==> src/rtl/serial_pkg.sv <==
// Shared types and helpers for the parametrised serial receiver.
package serial_pkg;

   typedef enum logic [2:0] {
      S_IDLE,
      S_START,
      S_DATA,
      S_PARITY,
      S_STOP,
      S_BREAK
   } rx_state_t;

   localparam int PAR_NONE = 0;
   localparam int PAR_EVEN = 1;
   localparam int PAR_ODD  = 2;

   // Bits needed to hold values 0..value-1 (minimum 1).
   function automatic int clog2(input int value);
      int r;
      r = 0;
      while ((1 << r) < value) r++;
      return (r == 0) ? 1 : r;
   endfunction

endpackage

==> src/rtl/serial_baud_cnt.sv <==
// Bit-period counter: emits a one-cycle tick at the half or full bit point,
// then restarts from zero.
module serial_baud_cnt
   import serial_pkg::*;
#(
   parameter int CLKS_PER_BIT = 434
) (
   input  logic i_clk,
   input  logic i_srst,
   input  logic i_clear,
   input  logic i_enable,
   input  logic i_half,
   output logic o_tick
);
   localparam int BW = clog2(CLKS_PER_BIT);

   logic [BW-1:0] r_cnt;
   logic [BW-1:0] w_limit;

   assign w_limit = i_half ? BW'(CLKS_PER_BIT / 2 - 1) : BW'(CLKS_PER_BIT - 1);
   assign o_tick  = i_enable && (r_cnt == w_limit);

   always_ff @(posedge i_clk) begin
      if (i_srst || i_clear || o_tick)
         r_cnt <= '0;
      else if (i_enable)
         r_cnt <= r_cnt + 1'b1;
   end

endmodule

==> src/rtl/serial_rx_param.sv <==
// UART-style receiver with configurable width, parity and stop bits, an input
// synchroniser and a valid/ready output register with error reporting.
module serial_rx_param
   import serial_pkg::*;
#(
   parameter int CLKS_PER_BIT = 434,
   parameter int DATA_BITS    = 8,
   parameter int PARITY       = PAR_NONE,
   parameter int STOP_BITS    = 1,
   parameter int SYNC_STAGES  = 2
) (
   input  logic                 m_clock,
   input  logic                 p_reset,
   input  logic                 RDX,
   output logic [DATA_BITS-1:0] rx_data,
   output logic                 rx_valid,
   input  logic                 rx_ready,
   output logic                 parity_err,
   output logic                 frame_err,
   output logic                 overrun,
   output logic                 busy
);
   localparam int IW = clog2(DATA_BITS + 1);

   logic [SYNC_STAGES-1:0] r_sync;
   logic                   w_rxs;
   rx_state_t              r_state;
   rx_state_t              w_state_next;
   logic                   w_clear;
   logic                   w_half;
   logic                   w_tick;
   logic                   w_deliver;
   logic                   w_accept;
   logic [IW-1:0]          r_bidx;
   logic                   r_scnt;
   logic [DATA_BITS-1:0]   r_shreg;
   logic                   r_perr;
   logic                   r_ferr;
   logic [DATA_BITS-1:0]   r_data;
   logic                   r_valid;
   logic                   r_parity_err;
   logic                   r_frame_err;
   logic                   r_overrun;

   assign w_rxs    = r_sync[SYNC_STAGES-1];
   assign w_accept = !r_valid || rx_ready;

   serial_baud_cnt #(
      .CLKS_PER_BIT(CLKS_PER_BIT)
   ) u_baud (
      .i_clk   (m_clock),
      .i_srst  (p_reset),
      .i_clear (w_clear),
      .i_enable(!w_clear),
      .i_half  (w_half),
      .o_tick  (w_tick)
   );

   always_ff @(posedge m_clock) begin
      if (p_reset)
         r_state <= S_IDLE;
      else
         r_state <= w_state_next;
   end

   always_comb begin
      w_state_next = r_state;
      w_clear      = 1'b0;
      w_half       = 1'b0;
      w_deliver    = 1'b0;
      case (r_state)
         S_IDLE: begin
            w_clear = 1'b1;
            if (!w_rxs) w_state_next = S_START;
         end
         S_START: begin
            w_half = 1'b1;
            if (w_tick) w_state_next = w_rxs ? S_IDLE : S_DATA;
         end
         S_DATA: begin
            if (w_tick && (r_bidx == IW'(DATA_BITS - 1)))
               w_state_next = (PARITY != PAR_NONE) ? S_PARITY : S_STOP;
         end
         S_PARITY: begin
            if (w_tick) w_state_next = S_STOP;
         end
         S_STOP: begin
            // Leaving mid-stop-bit lets the next start edge be caught early.
            if (w_tick && (r_scnt == 1'(STOP_BITS - 1))) begin
               w_deliver    = 1'b1;
               w_state_next = w_rxs ? S_IDLE : S_BREAK;
            end
         end
         S_BREAK: begin
            w_clear = 1'b1;
            if (w_rxs) w_state_next = S_IDLE;
         end
         default: w_state_next = S_IDLE;
      endcase
   end

   always_ff @(posedge m_clock) begin
      if (p_reset) begin
         r_sync       <= '1;
         r_bidx       <= '0;
         r_scnt       <= 1'b0;
         r_shreg      <= '0;
         r_perr       <= 1'b0;
         r_ferr       <= 1'b0;
         r_data       <= '0;
         r_valid      <= 1'b0;
         r_parity_err <= 1'b0;
         r_frame_err  <= 1'b0;
         r_overrun    <= 1'b0;
      end else begin
         r_sync    <= {r_sync[SYNC_STAGES-2:0], RDX};
         r_overrun <= 1'b0;
         case (r_state)
            S_START: if (w_tick) begin
               r_bidx <= '0;
               r_scnt <= 1'b0;
               r_perr <= 1'b0;
               r_ferr <= 1'b0;
            end
            S_DATA: if (w_tick) begin
               r_shreg <= {w_rxs, r_shreg[DATA_BITS-1:1]};
               r_bidx  <= r_bidx + 1'b1;
            end
            S_PARITY: if (w_tick)
               r_perr <= (^r_shreg) ^ w_rxs ^ (PARITY == PAR_ODD);
            S_STOP: if (w_tick) begin
               r_scnt <= r_scnt + 1'b1;
               r_ferr <= r_ferr | !w_rxs;
            end
            default: ;
         endcase
         // A held, unconsumed word wins; the new frame is dropped and flagged.
         if (w_deliver) begin
            if (w_accept) begin
               r_data       <= r_shreg;
               r_parity_err <= r_perr;
               r_frame_err  <= r_ferr | !w_rxs;
               r_valid      <= 1'b1;
            end else begin
               r_overrun <= 1'b1;
            end
         end else if (r_valid && rx_ready) begin
            r_valid <= 1'b0;
         end
      end
   end

   assign rx_data    = r_data;
   assign rx_valid   = r_valid;
   assign parity_err = r_parity_err;
   assign frame_err  = r_frame_err;
   assign overrun    = r_overrun;
   assign busy       = (r_state != S_IDLE);

endmodule

==> config.mk <==
export PLATFORM = ihp-sg13g2
export DESIGN_NAME = serial_rx_param
export DESIGN_NICKNAME = d
export VERILOG_FILES = /design/src/rtl/serial_pkg.sv /design/src/rtl/serial_baud_cnt.sv /design/src/rtl/serial_rx_param.sv
export SDC_FILE = /design/constraint.sdc
export NUM_CORES = 1
export LEC_CHECK = 0
export BUFFER_PORTS_ARGS = -buffer_cell sg13g2_buf_2
export CAP_MARGIN = 20
export CORE_MARGIN = 25
export CORE_UTILIZATION = 30
export CTS_CLUSTER_SIZE = 8
export DETAILED_ROUTE_END_ITERATION = 6
export PLACE_DENSITY = 0.5
export SLEW_MARGIN = 30
export SYNTH_ARGS = -nofsm -noshare
export SYNTH_HDL_FRONTEND = slang
export SYNTH_SLANG_ARGS = --single-unit
==> constraint.sdc <==
create_clock -name m_clock -period 2.36 [get_ports m_clock]
set_input_delay 0.59 -clock m_clock [delete_from_list [all_inputs] [get_ports m_clock]]
set_output_delay 0.59 -clock m_clock [all_outputs]
set_load 0.03 [all_outputs]
==> results of run 1 <==
## state kept, by name, summed over array words and instances, names as in the netlist
signal,flops
r_perr,1
r_scnt,1
rx_data,8
r_bidx,4
overrun,1
rx_valid,1
frame_err,1
u_baud.r_cnt,9
r_sync,2
r_ferr,1
r_state,3
r_shreg,8
parity_err,1
## layout by cell type (no fill, tap or decap), types with 2 or more instances in the layout
cell type,count
a21o_1,2
a21oi_1,22
a221oi_1,2
a22oi_1,4
and2_1,14
and4_1,2
buf_1,10
buf_2,16
buf_4,9
dfrbpq_1,41
inv_1,14
mux2_1,9
nand2_1,33
nand2b_1,4
nand3_1,11
nand3b_1,3
nand4_1,2
nor2_1,15
nor2b_1,6
nor3_1,4
o21ai_1,11
or2_1,3
tiehi,41
xnor2_1,11
xor2_1,6
## routing by layer
layer | GRT usage | wire length (um)
Metal2 | 0.08129 | 3161
Metal4 | 0 | 43
Metal5 | 0 | 0
Metal3 | 0.05778 | 2890
## power by group
part	switching (mW)	total [mW]	internal, mW
combinational	0.0214	0.0308	0.00941
sequential	0.00255	0.939	0.937
clock	0.173	0.323	0.149
## worst paths after layout
| check | from | endpoint | slack [ns] |
|---|---|---|---|
| min | r_sync[0] | r_sync[1] | 0.29 |
| max | r_state[0] | rx_data[6] | 0.84 |
| min reg2reg | r_sync[0] | r_sync[1] | 0.29 |
| max reg2reg | r_state[0] | rx_data[6] | 0.84 |
## area by class of cell
type | instances | area, um2 | share of cell area
sequential | 41 | 2009 | 0.4511
multi-input combinational | 170 | 1722 | 0.3867
tie | 41 | 297.6 | 0.06683
timing repair buffer | 26 | 217.7 | 0.04890
clock buffer | 9 | 130.6 | 0.02934
clock inverter | 7 | 38.10 | 0.008557
inverter | 7 | 38.10 | 0.008557
## metrics by stage
step | instance area [um2] | instances | hold WS (ns) | total power, mW | setup WS, ns
floorplan | 4177 | 270 | 0.2665 | 0.9742 | 1.028
global placement | 4284 | 285 | 0.2684 | 0.9829 | 0.7717
detailed placement | 4284 | 285 | 0.2702 | 0.9827 | 0.7537
CTS | 4453 | 301 | 0.2892 | 1.304 | 0.8169
global route | 4453 | 301 | 0.3038 | 1.346 | 0.6899
finish | 4453 | 301 | 0.2854 | 1.293 | 0.8396
## logic make-up after synthesis
logic type,count (synthesis),share of synthesized area
buffers and inverters,18,0.03828
other,1,0.001867
AO/OA/AOI/OAI,41,0.1022
flip-flops,41,0.5168
multiplexers,10,0.04715
XOR/XNOR,17,0.06349
AND/OR/NAND/NOR,102,0.2302
## critical path, stage by stage, from the launching register on
cell and delay (ns):
dfrbpq_1 0.25, nor2b_1 0.18, nand2_1 0.13, mux2_2 0.20
nand3b_1 0.16, buf_1 0.22, mux2_1 0.18, and2_1 0.08
==> impl_metrics.yaml, run 1 <==
finish:
  area_growth_pct: 14.57
  fillers: 829
  drive_gt1_frac: 0.09635
  fin_util: 0.3586
  nets: 300
  diodes: 0
cts:
  clk_latency_ns: 0.23
  cts_max_level: 3
  cts_setup_buffers: 0
  cts_root_buf: "buf_4"
  cts_buffers: 9
  cts.repair.resized: 0
  cts_buffer_depth: 2
  cts.sinks: 41
  cts_tree: "built"
  path_clk_slew_ns: 0.05
  cts_hold_buf: 0
route:
  drtIter0Drc: 74
  vias_per_cell: 5.362
  vias: 1614
  routed_wirelength_mm: 6.096
  ant_nets: 0
  drtPass1Iterations: 4
  drc: 0
  routedWlPerCell_um: 20.25
sta:
  clock_skew_ns: 0.004884
  slew_headroom: 0.8585
  worstMarginPinSlew_ns: 0.3547
  max_freq_mhz: 657.7
  fin_setup_tns_ns: 0
  rsz0062_at_grt: "false"
  drv_fanout: 0
  slew_violations: 0
  hold_viol: 0
  setup_violations: 0
  fin_crit_ns: 1.520
  fin_crit_sh: 0.6442
hold_path:
  hold-path-cell-count: 1
  hold_path.class: "flip-flop to flip-flop"
power_and_ir_drop:
  leakagePower_nw: 506.4
  power.density_nw_per_um2: 290.4
  irDropWorstVdd_mv: 2.824
floorplan:
  nWellTaps: 0
  coreArea_um2: 12420
  start_util: 0.3130
  die_area_um2: 26840
  ios: 17
  die_w_um: 163.8
  rows: 29
  die_h_um: 163.8
synthesis:
  ys_seq_area_frac: 0.5168
  syn_avg_cell_area_um2: 16.90
  ys_ff_latch: 41
  synth.area.top_cells: "dfrbpq_1 (52%), nand2_1 (6.2%), a21oi_1 (5.1%)"
  synth_ff_type: "dfrbpq_1"
  synth_common_cells: "dfrbpq_1 (41), nand2_1 (33), a21oi_1 (22)"
  synth_area_um2: 3886
  ys_warn_count: 1
  syn_inst: 230
  synth_top_area_frac: 0.5168
  yosysMostFrequentCell: "dfrbpq_1"
  synth_top_area_cell: "dfrbpq_1"
  synth_cell_types: 32
critical_path:
  crit_fanout: 8
  end_kind: "flip-flop"
  cp.required_ns: 2.48
  path_class: "flip-flop to flip-flop"
  rr_worst_depth: 7
  startpoint_type: "flip-flop"
  worstPathArrival_ns: 1.64
global_routing:
  grt_max_degree: 9
  grt_pass1_wl_mm: 10.12
  first_global_vias: 1659
  antenna_found_initial: 0
  grt_usage: 0.03416
  overflow: 0
placed_design:
  gp_congestion: 0.4908
  port_buffers: 16
  hpwl_mm: 4.593
run:
  max_cap_violations: 0
run_status:
  status: "finished, final reports clean"
Power figures use the tool's default switching activity.
==> run 2: changes to the inputs <==
--- a/config.mk
+++ b/config.mk
@@ -11,7 +11,7 @@
 export CORE_UTILIZATION = 30
 export CTS_CLUSTER_SIZE = 8
 export DETAILED_ROUTE_END_ITERATION = 6
-export PLACE_DENSITY = 0.5
+export PLACE_DENSITY = 0.52
 export SLEW_MARGIN = 30
 export SYNTH_ARGS = -nofsm -noshare
 export SYNTH_HDL_FRONTEND = slang
==> constraint.sdc (replaced) <==
create_clock -name m_clock -period 1.36 [get_ports m_clock]
set_input_delay 0.34 -clock m_clock [delete_from_list [all_inputs] [get_ports m_clock]]
set_output_delay 0.34 -clock m_clock [all_outputs]
set_load 0.03 [all_outputs]
==> run 2 against run 1 <==
Compared with the run above:
- clock-buffer cell count did not move
- sequential share of layout area is 1.8 points lower
- core utilization increased by 1.5 points
- first-iteration DRC count fell by 15%
- global-route usage decreased by 0.075 points
==> impl_metrics.yaml, run 2 (synthesized netlist as in run 1, its figures left out) <==
run_status:
  status: "finished, final reports clean"
hold_path:
  holdPathEnd: "r_state[1]"
  hold_path.class: "input pin to flip-flop"
  hp-start: "p_reset"
  hold-path-cell-count: 2
run:
  max_cap_violations: 0
placed_design:
  port_buffers: 16
  hpwl_mm: 4.665
  gp_congestion: 0.4886
  dp_slack_ns: 0.06614
global_routing:
  grt_max_degree: 9
  grt_pass1_wl_mm: 10.09
  first_global_vias: 1741
  overflow: 0
  grt_usage: 0.03341
  antenna_found_initial: 0
cts:
  cts_max_level: 3
  cts_buffers: 9
  cts_root_buf: "buf_4"
  clk_latency_ns: 0.23
  path_clk_slew_ns: 0.04
  cts.sinks: 41
  cts_buffer_depth: 2
  cts_tree: "built"
  cts_hold_buf: 0
sta:
  slew_headroom: 0.9324
  fin_crit_sh: 0.9298
  drv_fanout: 0
  slew_violations: 0
  setup_ws_ns: 0.09543
  hold_viol: 0
  max_freq_mhz: 790.8
  setup_violations: 0
  clock_skew_ns: 0.003121
  fin_crit_ns: 1.265
  fin_setup_tns_ns: 0
  worstMarginPinSlew_ns: 0.1694
power_and_ir_drop:
  switching_share: 0.1461
  seqPwrFrac: 0.731
  irDropWorstVdd_mv: 6.235
  power.internal_mw: 1.903
  power.density_nw_per_um2: 480.8
  switchingPower_mw: 0.3259
  pwr-share-comb: 0.026
  p_clk_frac: 0.243
  leakagePower_nw: 494.8
critical_path:
  cp_slowest_cell: "dfrbpq_2"
  startpoint_type: "flip-flop"
  path_class: "flip-flop to flip-flop"
  cp_slowest_stage_delay_ns: 0.21
  cp.required_ns: 1.47
  end_kind: "flip-flop"
  r2r-end: "rx_data[6]"
  worstPathArrival_ns: 1.38
  rr_startpoint: "u_baud.r_cnt[5]"
  worst-path-buf-inv: 1
  ff2ff_setup_slack_ns: 0.1
  cp_top_family: "simple AND/OR/NAND/NOR gates"
  worstPathCellList: "nor2b_1, and4_1, mux2_2, nand3b_1, buf_8, mux2_1, and2_1"
  crit_fanout: 8
  rr_worst_depth: 7
floorplan:
  die_area_um2: 26840
  ios: 17
  die_w_um: 163.8
  nWellTaps: 0
  coreArea_um2: 12420
  start_util: 0.3130
  rows: 29
  die_h_um: 163.8
finish:
  nets: 321
  drive_gt1_frac: 0.1118
  area_growth_pct: 19.33
  layout_common_cells: "tiehi (41), dfrbpq_1 (40), nand2_1 (32)"
  fillers: 833
  layout_commonest_cell: "tiehi"
  diodes: 0
  largest_register: "u_baud.r_cnt"
  final-seq-area_um2: 2010
  largest_reg_flops: 9
  multiInputGateArea_um2: 1727
route:
  topRoutingLayerUsed: "Metal4"
  routedWlPerCell_um: 19.41
  ant_nets: 0
  drtPass1Iterations: 4
  wl_metal2_mm: 3.317
  routed_wirelength_mm: 6.249
  vias_per_cell: 5.261
  metal4_length_um: 105
  drc: 0
  vias: 1694
  dr_wl_metal3_mm: 2.826
  drtIter0Drc: 63
[run 2: metrics by stage]
step	hold WS [ns]	total power [mW]	instance area (um2)	cells	utilization
5_1_grt	0.2520	2.321	4638	322	0.3735
2_1_floorplan	0.2665	1.691	4177	270	-
3_3_place_gp	0.2684	1.708	4416	302	0.3556
3_5_place_dp	0.2686	1.708	4416	302	0.3556
4_1_cts	0.2511	2.261	4585	318	0.3692
6_report	0.2674	2.230	4638	322	0.3735
[run 2: area by class of cell]
class | instances | area share
Sequential cell | 41 | 0.4335
Clock buffer | 9 | 0.02817
Clock inverter | 7 | 0.008216
Multi-Input combinational cell | 170 | 0.3725
Inverter | 7 | 0.008216
Timing Repair Buffer | 47 | 0.08529
Tie cell | 41 | 0.06416
[run 2: how the worst max path moves through the flow]
stage,from,endpoint,slack (ns),cells after the start
finish,u_baud.r_cnt[5],rx_data[6],0.1,7
floorplan,u_baud.r_cnt[5],rx_data[0],0.13,8
CTS,u_baud.r_cnt[5],r_shreg[6],0.04,7
global placement,u_baud.r_cnt[5],r_shreg[6],0.04,7
global route,u_baud.r_cnt[3],rx_data[7],-0.007,7
detailed placement,u_baud.r_cnt[5],r_shreg[5],0.07,7
[run 2: metal layers]
metal / track usage / vias up
Metal4: 0 / 0
Metal1: - / 948
Metal5: 0 / -
Metal3: 0.05633 / 20
Metal2: 0.07975 / 726
[run 2: timing repair]
action	CTS	global route
setup buffers	0	4
resized for setup	0	7
hold endpoints to repair	0	0
setup endpoints to repair	0	18
[run 2: power by group through the flow]
stage	clock, mW	combinational (mW)	sequential [mW]
4_1_cts	0.576	0.0568	1.63
5_1_grt	0.628	0.0669	1.63
3_5_place_dp	0	0.0565	1.65
2_1_floorplan	0	0.0410	1.65
6_report	0.542	0.0575	1.63
3_3_place_gp	0	0.0572	1.65
